File: src/rtl/uart_tx_fifo.sv
`default_nettype none
// +----------------------------------------------------------------------------+
// | Module   : uart_tx_fifo                                                    |
// | Purpose  : UART transmitter fed by a circular-buffer FIFO. Bytes accepted  |
// |            on a valid/ready stream are queued and sent back-to-back on    |
// |            txd with a configurable frame format (data width, parity,      |
// |            stop bits, inter-frame idle gap).                               |
// | Ports    : clk        - system clock                                      |
// |            reset      - asynchronous, active-high reset                   |
// |            wr_data    - character to send (DATA_BITS wide)                |
// |            wr_valid   - wr_data valid                                     |
// |            wr_ready   - FIFO not full; write on wr_valid && wr_ready      |
// |            txd        - serial line, idle high, driven from a flop        |
// |            busy       - a frame (including its gap) is in progress        |
// |            fifo_level - entries queued, excluding the frame being shifted |
// | Revision : 1.0 - initial release                                          |
// +----------------------------------------------------------------------------+
module uart_tx_fifo #(
  parameter int CLKS_PER_BIT = 217,
  parameter int DATA_BITS    = 8,
  parameter int PARITY       = 0,
  parameter int STOP_BITS    = 1,
  parameter int GAP_BITS     = 0,
  parameter int FIFO_DEPTH   = 16
) (
  input  logic                          clk,
  input  logic                          reset,
  input  logic [DATA_BITS-1:0]          wr_data,
  input  logic                          wr_valid,
  output logic                          wr_ready,
  output logic                          txd,
  output logic                          busy,
  output logic [$clog2(FIFO_DEPTH):0]   fifo_level
);

  localparam int AW     = $clog2(FIFO_DEPTH);
  localparam int BAUD_W = $clog2(CLKS_PER_BIT);

  localparam logic [BAUD_W-1:0] BAUD_LAST = BAUD_W'(CLKS_PER_BIT - 1);
  localparam logic [AW:0]       LEVEL_FULL = (AW + 1)'(FIFO_DEPTH);
  localparam logic [3:0]        DATA_LAST = 4'(DATA_BITS - 1);
  localparam logic [3:0]        STOP_LAST = 4'(STOP_BITS - 1);
  localparam logic [3:0]        GAP_LAST  = 4'((GAP_BITS > 0) ? GAP_BITS - 1 : 0);

  localparam logic [2:0] S_IDLE  = 3'd0;
  localparam logic [2:0] S_START = 3'd1;
  localparam logic [2:0] S_DATA  = 3'd2;
  localparam logic [2:0] S_PAR   = 3'd3;
  localparam logic [2:0] S_STOP  = 3'd4;
  localparam logic [2:0] S_GAP   = 3'd5;

  // FIFO storage and bookkeeping
  logic [DATA_BITS-1:0] mem_q [FIFO_DEPTH];
  logic [AW-1:0]        wr_ptr_q, wr_ptr_d;
  logic [AW-1:0]        rd_ptr_q, rd_ptr_d;
  logic [AW:0]          level_q, level_d;

  // Transmitter state
  logic [2:0]           state_q, state_d;
  logic [BAUD_W-1:0]    baud_q, baud_d;
  logic [3:0]           bit_q, bit_d;
  logic [DATA_BITS-1:0] shift_q, shift_d;
  logic                 par_q, par_d;
  logic                 txd_q, txd_d;

  logic                 push;
  logic                 pop;
  logic                 bit_end;
  logic [DATA_BITS-1:0] head;

  assign wr_ready   = (level_q != LEVEL_FULL);
  assign fifo_level = level_q;
  assign busy       = (state_q != S_IDLE);
  assign txd        = txd_q;

  assign push    = wr_valid && wr_ready;
  // IDLE takes the head as soon as one is present, including the clock right
  // after STOP/GAP, which yields exactly one idle clock between frames.
  assign pop     = (state_q == S_IDLE) && (level_q != '0);
  assign bit_end = (baud_q == BAUD_LAST);
  assign head    = mem_q[rd_ptr_q];

  // FIFO pointer / level update
  always_comb begin
    wr_ptr_d = wr_ptr_q;
    rd_ptr_d = rd_ptr_q;
    level_d  = level_q;
    if (push) begin
      wr_ptr_d = wr_ptr_q + AW'(1);
    end
    if (pop) begin
      rd_ptr_d = rd_ptr_q + AW'(1);
    end
    case ({push, pop})
      2'b10:   level_d = level_q + (AW + 1)'(1);
      2'b01:   level_d = level_q - (AW + 1)'(1);
      default: level_d = level_q;
    endcase
  end

  // Frame sequencer: every state except IDLE advances only on bit boundaries.
  always_comb begin
    state_d = state_q;
    baud_d  = baud_q;
    bit_d   = bit_q;
    shift_d = shift_q;
    par_d   = par_q;

    if (state_q == S_IDLE) begin
      baud_d = '0;
      bit_d  = '0;
      if (pop) begin
        shift_d = head;
        // Odd parity: bit set when the data holds an even count of ones.
        par_d   = (PARITY == 1) ? ~(^head) : (^head);
        state_d = S_START;
      end
    end else begin
      baud_d = bit_end ? '0 : baud_q + BAUD_W'(1);
      if (bit_end) begin
        case (state_q)
          S_START: begin
            state_d = S_DATA;
            bit_d   = '0;
          end
          S_DATA: begin
            shift_d = shift_q >> 1;
            if (bit_q == DATA_LAST) begin
              bit_d   = '0;
              state_d = (PARITY != 0) ? S_PAR : S_STOP;
            end else begin
              bit_d = bit_q + 4'd1;
            end
          end
          S_PAR: begin
            state_d = S_STOP;
            bit_d   = '0;
          end
          S_STOP: begin
            if (bit_q == STOP_LAST) begin
              bit_d   = '0;
              state_d = (GAP_BITS != 0) ? S_GAP : S_IDLE;
            end else begin
              bit_d = bit_q + 4'd1;
            end
          end
          S_GAP: begin
            if (bit_q == GAP_LAST) begin
              bit_d   = '0;
              state_d = S_IDLE;
            end else begin
              bit_d = bit_q + 4'd1;
            end
          end
          default: begin
            state_d = S_IDLE;
            bit_d   = '0;
          end
        endcase
      end
    end
  end

  // Line level registered from the current state, so txd trails the state
  // register by one clock and never glitches.
  always_comb begin
    txd_d = 1'b1;
    case (state_q)
      S_START: txd_d = 1'b0;
      S_DATA:  txd_d = shift_q[0];
      S_PAR:   txd_d = par_q;
      default: txd_d = 1'b1;
    endcase
  end

  always_ff @(posedge clk or posedge reset) begin
    if (reset) begin
      wr_ptr_q <= '0;
      rd_ptr_q <= '0;
      level_q  <= '0;
      state_q  <= S_IDLE;
      baud_q   <= '0;
      bit_q    <= '0;
      shift_q  <= '0;
      par_q    <= 1'b0;
      txd_q    <= 1'b1;
    end else begin
      wr_ptr_q <= wr_ptr_d;
      rd_ptr_q <= rd_ptr_d;
      level_q  <= level_d;
      state_q  <= state_d;
      baud_q   <= baud_d;
      bit_q    <= bit_d;
      shift_q  <= shift_d;
      par_q    <= par_d;
      txd_q    <= txd_d;
    end
  end

  // Storage needs no reset: only entries covered by level_q are ever read.
  always_ff @(posedge clk) begin
    if (push) begin
      mem_q[wr_ptr_q] <= wr_data;
    end
  end

endmodule
`default_nettype wire
File: config.mk
export PLATFORM = ihp-sg13g2
export DESIGN_NAME = uart_tx_fifo
export DESIGN_NICKNAME = d
export VERILOG_FILES = /design/src/rtl/uart_tx_fifo.sv
export SDC_FILE = /design/constraint.sdc
export NUM_CORES = 1
export LEC_CHECK = 0
export BUFFER_PORTS_ARGS = -buffer_cell sg13g2_buf_2
export CAP_MARGIN = 20
export CORE_MARGIN = 35
export CORE_UTILIZATION = 35
export CTS_BUF_LIST = sg13g2_buf_8
export DETAILED_ROUTE_END_ITERATION = 6
export PLACE_DENSITY = 0.61
export SYNTH_ARGS = -nofsm -noshare
export SYNTH_HDL_FRONTEND = slang
export SYNTH_SLANG_ARGS = --single-unit
File: constraint.sdc
create_clock -name clk -period 1.49 [get_ports clk]
set_input_delay 0.298 -clock clk [delete_from_list [all_inputs] [get_ports clk]]
set_output_delay 0.298 -clock clk [all_outputs]
set_load 0.05 [all_outputs]
==> results of run 1 <==
cell type report:
cell class	instances	area share, %
Tie cell	128	5.46
Clock buffer	49	6.79
Multi-Input combinational cell	359	33.0
Clock inverter	6	0.192
Sequential cell	166	47.8
Timing Repair Buffer	96	6.22
Inverter	17	0.543
registers in the layout, summed over array words and instances, names as in the netlist:
name        count
state_q         3
par_q           1
mem_q         128
txd             1
wr_ptr_q        4
baud_q          8
bit_q           4
fifo_level      5
rd_ptr_q        4
shift_q         8
cell usage after synthesis, drive strengths merged:
cell type	n
a21o	2
a21oi	8
a22oi	19
and2	16
and3	2
buf	60
dfrbpq	166
inv	17
mux2	136
mux4	32
nand2	30
nand2b	5
nand3	5
nand3b	1
nand4	6
nor2	17
nor2b	12
nor3	11
nor4	4
o21ai	22
or2	3
or3	1
tiehi	1
xnor2	20
xor2	7
path summary, 6_finish.rpt:
path                        startpoint           to  depth (start not counted)
max reg2reg                rd_ptr_q[1]        par_q                          8
min reg2reg                  baud_q[0]    baud_q[0]                          1
max                        rd_ptr_q[1]        par_q                          8
min in group asynchronous        reset     bit_q[0]                          2
min                         wr_data[4]  mem_q[9][4]                          2
max in group asynchronous        reset   shift_q[3]                          4
layer usage:
layer,vias up,global-route usage [%]
Metal5,-,0
Metal4,0,0.0280
Metal3,34,7.79
Metal2,2205,9.58
Metal1,2601,-
kinds of logic after synthesis:
group,after synthesis,synth area share [%]
muxes,168,25.2
DFF,166,55.6
and+or+nand+nor,113,6.98
buffers and inverters,77,5.96
AOI/OAI and AO/OA,51,3.48
xor gates and xnor gates,27,2.68
other,1,0.0496
repair_timing:
| action | in CTS | in global routing |
|---|---|---|
| pin swaps | 0 | 1 |
| gates resized for setup | 3 | 10 |
| endpoints found under the setup margin | 1 | 2 |
| hold endpoints to repair | 0 | 0 |
| setup buffers | 0 | 2 |
power groups by stage:
stage               clock network, mW  registers (mW)  logic [mW]
floorplan                           0            9.56        4.52
global placement                    0            9.91        5.25
detailed placement                  0            9.88        5.29
CTS                              3.81            9.83        5.35
global route                     3.99            10.0        5.85
finish                           3.75            9.82        5.39
critical path, stage by stage, from the launching register on:
cell and delay (ns):
dfrbpq_2 0.24, buf_8 0.12, mux4_1 0.23, mux2_1 0.14, xnor2_1 0.10, mux2_1 0.15
xnor2_1 0.11, xnor2_1 0.10, mux2_1 0.11
cell usage in the layout, fill, tap and decap left out, drive strengths merged:
master,n
nor3,11
and3,2
o21ai,22
buf,145
and2,16
nand2b,5
nand3,5
nand2,30
inv,23
mux2,136
or3,1
a21oi,8
a22oi,19
nor4,4
tiehi,128
a21o,2
dfrbpq,166
nor2,17
nand4,6
mux4,32
xnor2,20
or2,3
nand3b,1
nor2b,12
xor2,7
==> impl_metrics.json, run 1 <==
{
  "run_status": "finished with violations",
  "violations": "max-fanout violations",
  "yosysSeqAreaShare_pct": 55.6,
  "place_area_um2": 15800,
  "fmax_ghz": 0.703,
  "cp_max_fo": 5,
  "start_util_pct": 35.8,
  "power_density_nw_per_um2": 1110,
  "start_kind": "register",
  "wl_metal3_mm": 11.8,
  "fp-row-count": 53,
  "gp_congestion": 0.478,
  "yosysTopAreaCell": "dfrbpq_1",
  "power_frac_comb_pct": 28.4,
  "finClkSkew_ns": 0.00799,
  "grt_util_all_layers_pct": 4.31,
  "grt_pass1_vias": 5389,
  "drv_fanout": 1,
  "hold_buffers": 0,
  "wl_metal4_um": 197,
  "min_period_ns": 1.42,
  "wl_metal2_mm": 12.1,
  "wire_per_inst_um": 29.3,
  "fin_util_pct": 41.7,
  "taps": 0,
  "clock_latency_ns": 0.31,
  "layout_setup_ws_ns": 0.0683,
  "total_power_mw": 19.0,
  "yosys-top-cells-area": "dfrbpq_1 (56%), mux2_1 (17%), mux4_1 (8.3%)",
  "syn_avg_cell_area_um2": 24.2,
  "io_buffers": 18,
  "cts_sinks": 166,
  "placed_cells": 764,
  "drt_iter0_drc": 140,
  "synth_area_um2": 14600,
  "highest_layer": "Metal4",
  "pwr-share-seq_pct": 51.8,
  "regArea_um2": 8140,
  "synth_top_area_share_pct": 55.6,
  "hold_path.class": "input pin to register",
  "tns_ns": 0,
  "clkPwrFrac_pct": 19.8,
  "setup_viol": 0,
  "regToRegSetupSlack_ns": 0.07,
  "maxCapViolations": 0,
  "yosysUniqueCellTypes": 34,
  "intPower_mw": 14.6,
  "leakagePower_nw": 1600,
  "switching_share_pct": 23.0,
  "dieArea_um2": 75300,
  "io_pins": 19,
  "maxSlewHeadroom_pct": 84.9,
  "vias": 4840,
  "fill_cells": 2400,
  "timing.final.hold_violations": 0,
  "critical_path_class": "register to register",
  "crit_arrival_ns": 1.61,
  "die-width_um": 274,
  "cts_tree": "done",
  "grt_pass1_wl_mm": 37.6,
  "finalWirelength_mm": 24.1,
  "antenna_cells": 0,
  "clk_path_buf_depth": 3,
  "pre_cts_ws_ns": -0.0237,
  "design_area_um2": 17000,
  "root_buffer": "buf_8",
  "whs_ns": 0.216,
  "yosys_warnings": 1,
  "fin_crit_sh_pct": 95.4,
  "ctsHtreeMaxLevel": 5,
  "ys_ff_latch": 166,
  "ant_nets": 0,
  "drt-vias-per-instance": 5.90,
  "rsz0062_at_grt": "true",
  "fin_cells": 821,
  "ir_drop_uv": 13900,
  "antenna_found_initial": 0,
  "nets": 828,
  "fp.coreArea_um2": 40900,
  "tightest_slew_ns": 0.378,
  "grt_overflow": 0,
  "grt_max_degree": 17,
  "cp-end-kind": "register",
  "drive_above_1_share_pct": 14.1,
  "synth_cells": 603,
  "die_y_um": 274,
  "drv_slew": 0,
  "cts_made_buffers": 49,
  "cts.clk_slew.worst_paths_ns": 0.03,
  "drc_errors": 0,
  "firstDrtPassIters": 4,
  "p_switching_mw": 4.35,
  "multi_input_area_um2": 5620,
  "required_ns": 1.68,
  "syn_to_final_growth_pct": 16.5,
  "hpwl_mm": 17.4
}
(Power assumes the default switching activity.)
==> inputs of run 2 (changes only) <==
--- a/config.mk
+++ b/config.mk
@@ -12,6 +12,7 @@
 export CTS_BUF_LIST = sg13g2_buf_8
 export DETAILED_ROUTE_END_ITERATION = 6
 export PLACE_DENSITY = 0.61
+export SETUP_SLACK_MARGIN = 0.1
 export SYNTH_ARGS = -nofsm -noshare
 export SYNTH_HDL_FRONTEND = slang
 export SYNTH_SLANG_ARGS = --single-unit
==> run 2 against run 1 <==
Die area unchanged. Largest cell class unchanged. Worst setup slack got worse by 0.022 ns. Clock skew barely moved. Critical path depth did not move. The flow still finishes with violations (max-fanout violations). Critical endpoint unchanged. Clock power is essentially flat. Combinational power increased by 5.9%. Largest power group unchanged. Via count rose by 4.4%.
==> impl_metrics.json, run 2 (same netlist as run 1, synthesis figures left out) <==
{
  "run_status": "finished with violations",
  "violations": "max-fanout violations",
  "dieArea_um2": 75300,
  "antenna_cells": 0,
  "largest_register_ffs": 128,
  "leakagePower_nw": 1590,
  "switching_share_pct": 23.4,
  "grt_util_all_layers_pct": 4.56,
  "path_delay_family": "multiplexers",
  "top_regs": "mem_q x128, baud_q x8, shift_q x8",
  "root_buffer": "buf_8",
  "drt-vias-per-instance": 6.02,
  "fp-row-count": 53,
  "power_frac_comb_pct": 29.5,
  "timing.final.hold_violations": 0,
  "required_ns": 1.68,
  "fmax_ghz": 0.693,
  "crit_arrival_ns": 1.63,
  "cp-end-kind": "register",
  "metal2_usage_pct": 10.5,
  "firstDrtPassIters": 4,
  "cts_tree": "done",
  "ctsHtreeMaxLevel": 5,
  "clock_latency_ns": 0.31,
  "gp_congestion": 0.473,
  "nets": 847,
  "grt_max_degree": 17,
  "clkPwrFrac_pct": 19.4,
  "cts_made_buffers": 49,
  "hpwl_mm": 18.5,
  "grt_pass1_wl_mm": 39.3,
  "pwr-share-seq_pct": 51.1,
  "slowest_delay_ns": 0.23,
  "regMostFlops": "mem_q",
  "drive_above_1_share_pct": 14.9,
  "grt_overflow": 0,
  "drc_errors": 0,
  "grt-busiest-layer": "Metal2",
  "hold_path.class": "input pin to register",
  "io_pins": 19,
  "syn_to_final_growth_pct": 18.3,
  "pre_cts_ws_ns": -0.211,
  "drv_fanout": 1,
  "rsz0062_at_grt": "true",
  "critical_path_class": "register to register",
  "ant_nets": 0,
  "io_buffers": 18,
  "cts_sinks": 166,
  "power_density_nw_per_um2": 1120,
  "layout_setup_ws_ns": 0.0468,
  "metal4_usage_pct": 0,
  "whs_ns": 0.223,
  "vias": 5054,
  "wire_per_inst_um": 30.7,
  "taps": 0,
  "cts.clk_slew.worst_paths_ns": 0.03,
  "cp_max_fo": 8,
  "mostFrequentLayoutCells": "dfrbpq_1 (159), mux2_1 (136), tiehi (128), buf_1 (61), buf_8 (55)",
  "metal3_usage_pct": 7.93,
  "fp.coreArea_um2": 40900,
  "layout_commonest_cell": "dfrbpq_1",
  "maxSlewHeadroom_pct": 90.4,
  "drv_slew": 0,
  "p_switching_mw": 4.52,
  "tightest_slew_ns": 0.241,
  "fin_crit_sh_pct": 96.9,
  "finalWirelength_mm": 25.8,
  "intPower_mw": 14.8,
  "finClkSkew_ns": 0.00789,
  "drt_iter0_drc": 217,
  "clk_path_buf_depth": 3,
  "start_kind": "register",
  "die_y_um": 274,
  "setup_viol": 0,
  "grt_pass1_vias": 5410,
  "cp_cell_sequence": "buf_16 -> mux4_1 -> mux2_1 -> xnor2_1 -> mux2_1 -> xnor2_1 -> xnor2_1 -> mux2_1",
  "die-width_um": 274,
  "start_util_pct": 35.8,
  "antenna_found_initial": 0,
  "cpMaxStageDelayCell": "dfrbpq_2",
  "critPathBufInv": 1,
  "ir_drop_uv": 10200,
  "maxCapViolations": 0,
  "fill_cells": 2380,
  "min_period_ns": 1.44
}
[run 2: cell types whose count changed in the layout (fill, tap and decap cells not counted), sizes merged]
cell / delta
buf: +19
[run 2: what timing repair did]
action / CTS / global route
pin swaps: 6 / 8
hold buffers: 0 / 0
setup endpoints to repair: 3 / 76
setup buffers: 4 / 10
gates resized for setup: 10 / 17
[run 2: layout make-up]
class / instances / area (um2) / share of cell area, %
inverters: 17 / 92.5 / 0.535
clock inverters: 6 / 32.7 / 0.189
flip-flops and latches: 166 / 8140 / 47.1
repair buffers: 115 / 1310 / 7.59
clock buffers: 49 / 1160 / 6.68
tie cells: 128 / 929 / 5.37
multi-input cells: 359 / 5630 / 32.6
[run 2: final timing paths]
kind / end / startpoint / slack [ns] / depth (start not counted)
min in group asynchronous: txd / reset / 0.31 / 2
min: mem_q[10][1] / wr_data[1] / 0.22 / 2
max reg2reg: par_q / rd_ptr_q[1] / 0.05 / 8
min reg2reg: baud_q[0] / baud_q[0] / 0.30 / 1
max: par_q / rd_ptr_q[1] / 0.05 / 8
max in group asynchronous: baud_q[4] / reset / 0.88 / 3
[run 2: metrics by stage]
| stage | TNS, ns | utilization [%] | cell area [um2] | total power, mW | cells |
|---|---|---|---|---|---|
| after global routing | -0.00726 | 42.3 | 17300 | 20.3 | 840 |
| after CTS | 0 | 41.8 | 17100 | 19.3 | 830 |
| after floorplan | 0 | - | 15600 | 14.1 | 730 |
| after global placement | -0.0244 | 38.6 | 15800 | 15.3 | 770 |
| final | 0 | 42.3 | 17300 | 19.4 | 840 |
| after detailed placement | -0.211 | 38.6 | 15800 | 15.3 | 771 |
[run 2: power groups by stage]
stage                     Clock (mW)  Sequential (mW)  Combinational, mW
final                           3.76             9.88               5.71
after floorplan                    0             9.56               4.54
after CTS                       3.81             9.89               5.58
after global routing            4.00             10.1               6.19
after global placement             0             9.93               5.34
after detailed placement           0             9.93               5.39
[run 2: routing by layer]
| metal | wire, um | vias up | part of all wire (%) |
|---|---|---|---|
| Metal4 | 397 | 0 | 1.5 |
| Metal3 | 12300 | 55 | 48 |
| Metal5 | 0 | - | 0 |
| Metal2 | 13200 | 2355 | 51 |
| Metal1 | - | 2644 | - |
[run 2: worst register-to-register path: stages (launching register included)]
cell and delay (ns):
dfrbpq_2 0.23, buf_16 0.11, mux4_1 0.22, mux2_1 0.15, xnor2_1 0.14, mux2_1 0.16, xnor2_1 0.11, xnor2_1 0.10
mux2_1 0.11
==> inputs of run 3 (changes only) <==
--- a/config.mk
+++ b/config.mk
@@ -7,7 +7,6 @@
 export LEC_CHECK = 0
 export BUFFER_PORTS_ARGS = -buffer_cell sg13g2_buf_2
 export CAP_MARGIN = 20
-export CORE_MARGIN = 35
 export CORE_UTILIZATION = 35
 export CTS_BUF_LIST = sg13g2_buf_8
 export DETAILED_ROUTE_END_ITERATION = 6
==> run 3 against run 2 <==
The flow still finishes with violations (max-fanout violations). Sequential share of layout area up 0.47 points. Final area shrank 1.0%. Power decreased by 1.8%. Sequential power is 0.6% lower. Maximum frequency decreased by 0.72%. Via count decreased by 4.5%. Critical path depth stayed put. Die area shrank 24%. Highest routed layer unchanged.
==> impl_metrics.json, run 3 (same netlist as run 1, synthesis figures left out) <==
{
  "ir_drop_uv": 20300,
  "regMostFlops": "mem_q",
  "drv_slew": 0,
  "grt_pass1_wl_mm": 37.3,
  "root_buffer": "buf_8",
  "wire_per_inst_um": 29.0,
  "ant_nets": 0,
  "finClkSkew_ns": 0.00696,
  "cp_common_cell": "xor2_1",
  "hpwl_mm": 17.3,
  "finalWirelength_mm": 24.2,
  "clk_path_buf_depth": 3,
  "hold_buffers": 0,
  "drt-vias-per-instance": 5.80,
  "mostFrequentLayoutCells": "dfrbpq_1 (159), mux2_1 (136), tiehi (128), buf_8 (62), buf_1 (50)",
  "tns_ns": 0,
  "grt_pass1_vias": 5386,
  "antenna_found_initial": 0,
  "grt_max_degree": 17,
  "grt_overflow": 0,
  "slowest_delay_ns": 0.28,
  "leakagePower_nw": 1590,
  "tightest_slew_ns": 0.391,
  "switching_share_pct": 23.0,
  "cts_tree": "done",
  "fmax_ghz": 0.688,
  "regArea_um2": 8140,
  "clkPwrFrac_pct": 19.7,
  "gp_congestion": 0.446,
  "multi_input_area_um2": 5630,
  "ctsHtreeMaxLevel": 5,
  "path_delay_family": "XOR/XNOR gates",
  "fin_util_pct": 41.9,
  "dieArea_um2": 57300,
  "io_buffers": 18,
  "required_ns": 1.68,
  "p_switching_mw": 4.37,
  "run_status": "finished with violations",
  "vias": 4826,
  "die-width_um": 239,
  "syn_to_final_growth_pct": 17.2,
  "design_area_um2": 17100,
  "taps": 0,
  "cp_cell_sequence": "buf_2 -> mux4_1 -> a22oi_1 -> nand2_1 -> xor2_1 -> xor2_1 -> xnor2_1 -> mux2_1",
  "power_density_nw_per_um2": 1110,
  "violations": "max-fanout violations",
  "hold_path.class": "input pin to register",
  "layout_commonest_cell": "dfrbpq_1",
  "fin_crit_sh_pct": 97.6,
  "cts_sinks": 166,
  "cts_made_buffers": 49,
  "largest_register_ffs": 128,
  "maxCapViolations": 0,
  "power_frac_comb_pct": 28.7,
  "nets": 839,
  "grt_util_all_layers_pct": 5.75,
  "critical_path_class": "register to register",
  "drt_iter0_drc": 170,
  "pwr-share-seq_pct": 51.6,
  "setup_viol": 0,
  "min_period_ns": 1.45,
  "cts.clk_slew.worst_paths_ns": 0.03,
  "fp-row-count": 53,
  "die_y_um": 239,
  "crit_arrival_ns": 1.64,
  "io_pins": 19,
  "maxSlewHeadroom_pct": 84.4,
  "drc_errors": 0,
  "firstDrtPassIters": 4,
  "top_regs": "mem_q x128, baud_q x8, shift_q x8",
  "fill_cells": 2402,
  "drive_above_1_share_pct": 15.3,
  "clock_latency_ns": 0.30,
  "intPower_mw": 14.6,
  "timing.final.hold_violations": 0,
  "drv_fanout": 1,
  "start_util_pct": 35.8,
  "critPathBufInv": 1,
  "cp-end-kind": "register",
  "start_kind": "register",
  "antenna_cells": 0,
  "place_area_um2": 15800,
  "whs_ns": 0.201,
  "rsz0062_at_grt": "true",
  "fp.coreArea_um2": 40900,
  "cpMaxStageDelayCell": "mux4_1",
  "cp_max_fo": 6
}
==> run 3: changes by cell type in the layout (fill, tap and decap cells not counted), moves of 3 or more <==
cell / previous run / this run
buf_16: 6 / 0
buf_2: 28 / 31
buf_8: 55 / 62
buf_1: 61 / 50
==> run 3: final timing paths <==
| check | from | to | slack (ns) | cells after the start |
|---|---|---|---|---|
| worst max-delay path | rd_ptr_q[2] | par_q | 0.04 | 8 |
| worst min-delay path | wr_data[0] | mem_q[11][0] | 0.20 | 2 |
| worst max register to register | rd_ptr_q[2] | par_q | 0.04 | 8 |
| worst min register to register | fifo_level[2] | fifo_level[2] | 0.30 | 1 |
| max in group asynchronous | reset | baud_q[5] | 0.83 | 4 |
| min in group asynchronous | reset | fifo_level[3] | 0.43 | 3 |
==> run 3: per-layer routing <==
metal	wire [um]	GRT usage, %
Metal2	12500	13.2
Metal3	11600	10.1
Metal4	94	0
Metal5	0	0
==> run 3: final cells by class <==
cell class                      count  area share, %
Inverter                           17          0.540
Timing Repair Buffer              107           6.65
Sequential cell                   166           47.6
Tie cell                          128           5.42
Multi-Input combinational cell    359           32.9
Clock inverter                      6          0.191
Clock buffer                       49           6.75
==> run 3: power by group through the flow <==
stage | logic (mW) | registers, mW | clock network [mW]
2_1_floorplan | 4.54 | 9.56 | 0
6_report | 5.46 | 9.82 | 3.75
3_3_place_gp | 5.31 | 9.87 | 0
3_5_place_dp | 5.35 | 9.86 | 0
5_1_grt | 5.93 | 10.0 | 3.98
4_1_cts | 5.43 | 9.83 | 3.80
==> run 3: per-stage QoR <==
step	power (mW)	std cells	setup slack, ns
2_1_floorplan	14.1	730	0.0515
3_3_place_gp	15.2	773	-0.0000717
3_5_place_dp	15.2	773	-0.0375
4_1_cts	19.0	829	0.0123
5_1_grt	19.9	832	-0.0275
6_report	19.0	832	0.0363
==> run 3: worst register-to-register path, stage by stage, from the launching register on <==
cell,delay (ns)
dfrbpq_2,0.21
buf_2,0.16
mux4_1,0.28
a22oi_1,0.09
nand2_1,0.09
xor2_1,0.14
xor2_1,0.15
xnor2_1,0.11
mux2_1,0.10
==> run 3: repair_timing <==
item	in CTS	in global routing
cloned	0	0
gates resized for setup	5	19
pin swaps	1	6
setup endpoints to repair	2	63
setup buffers	1	3
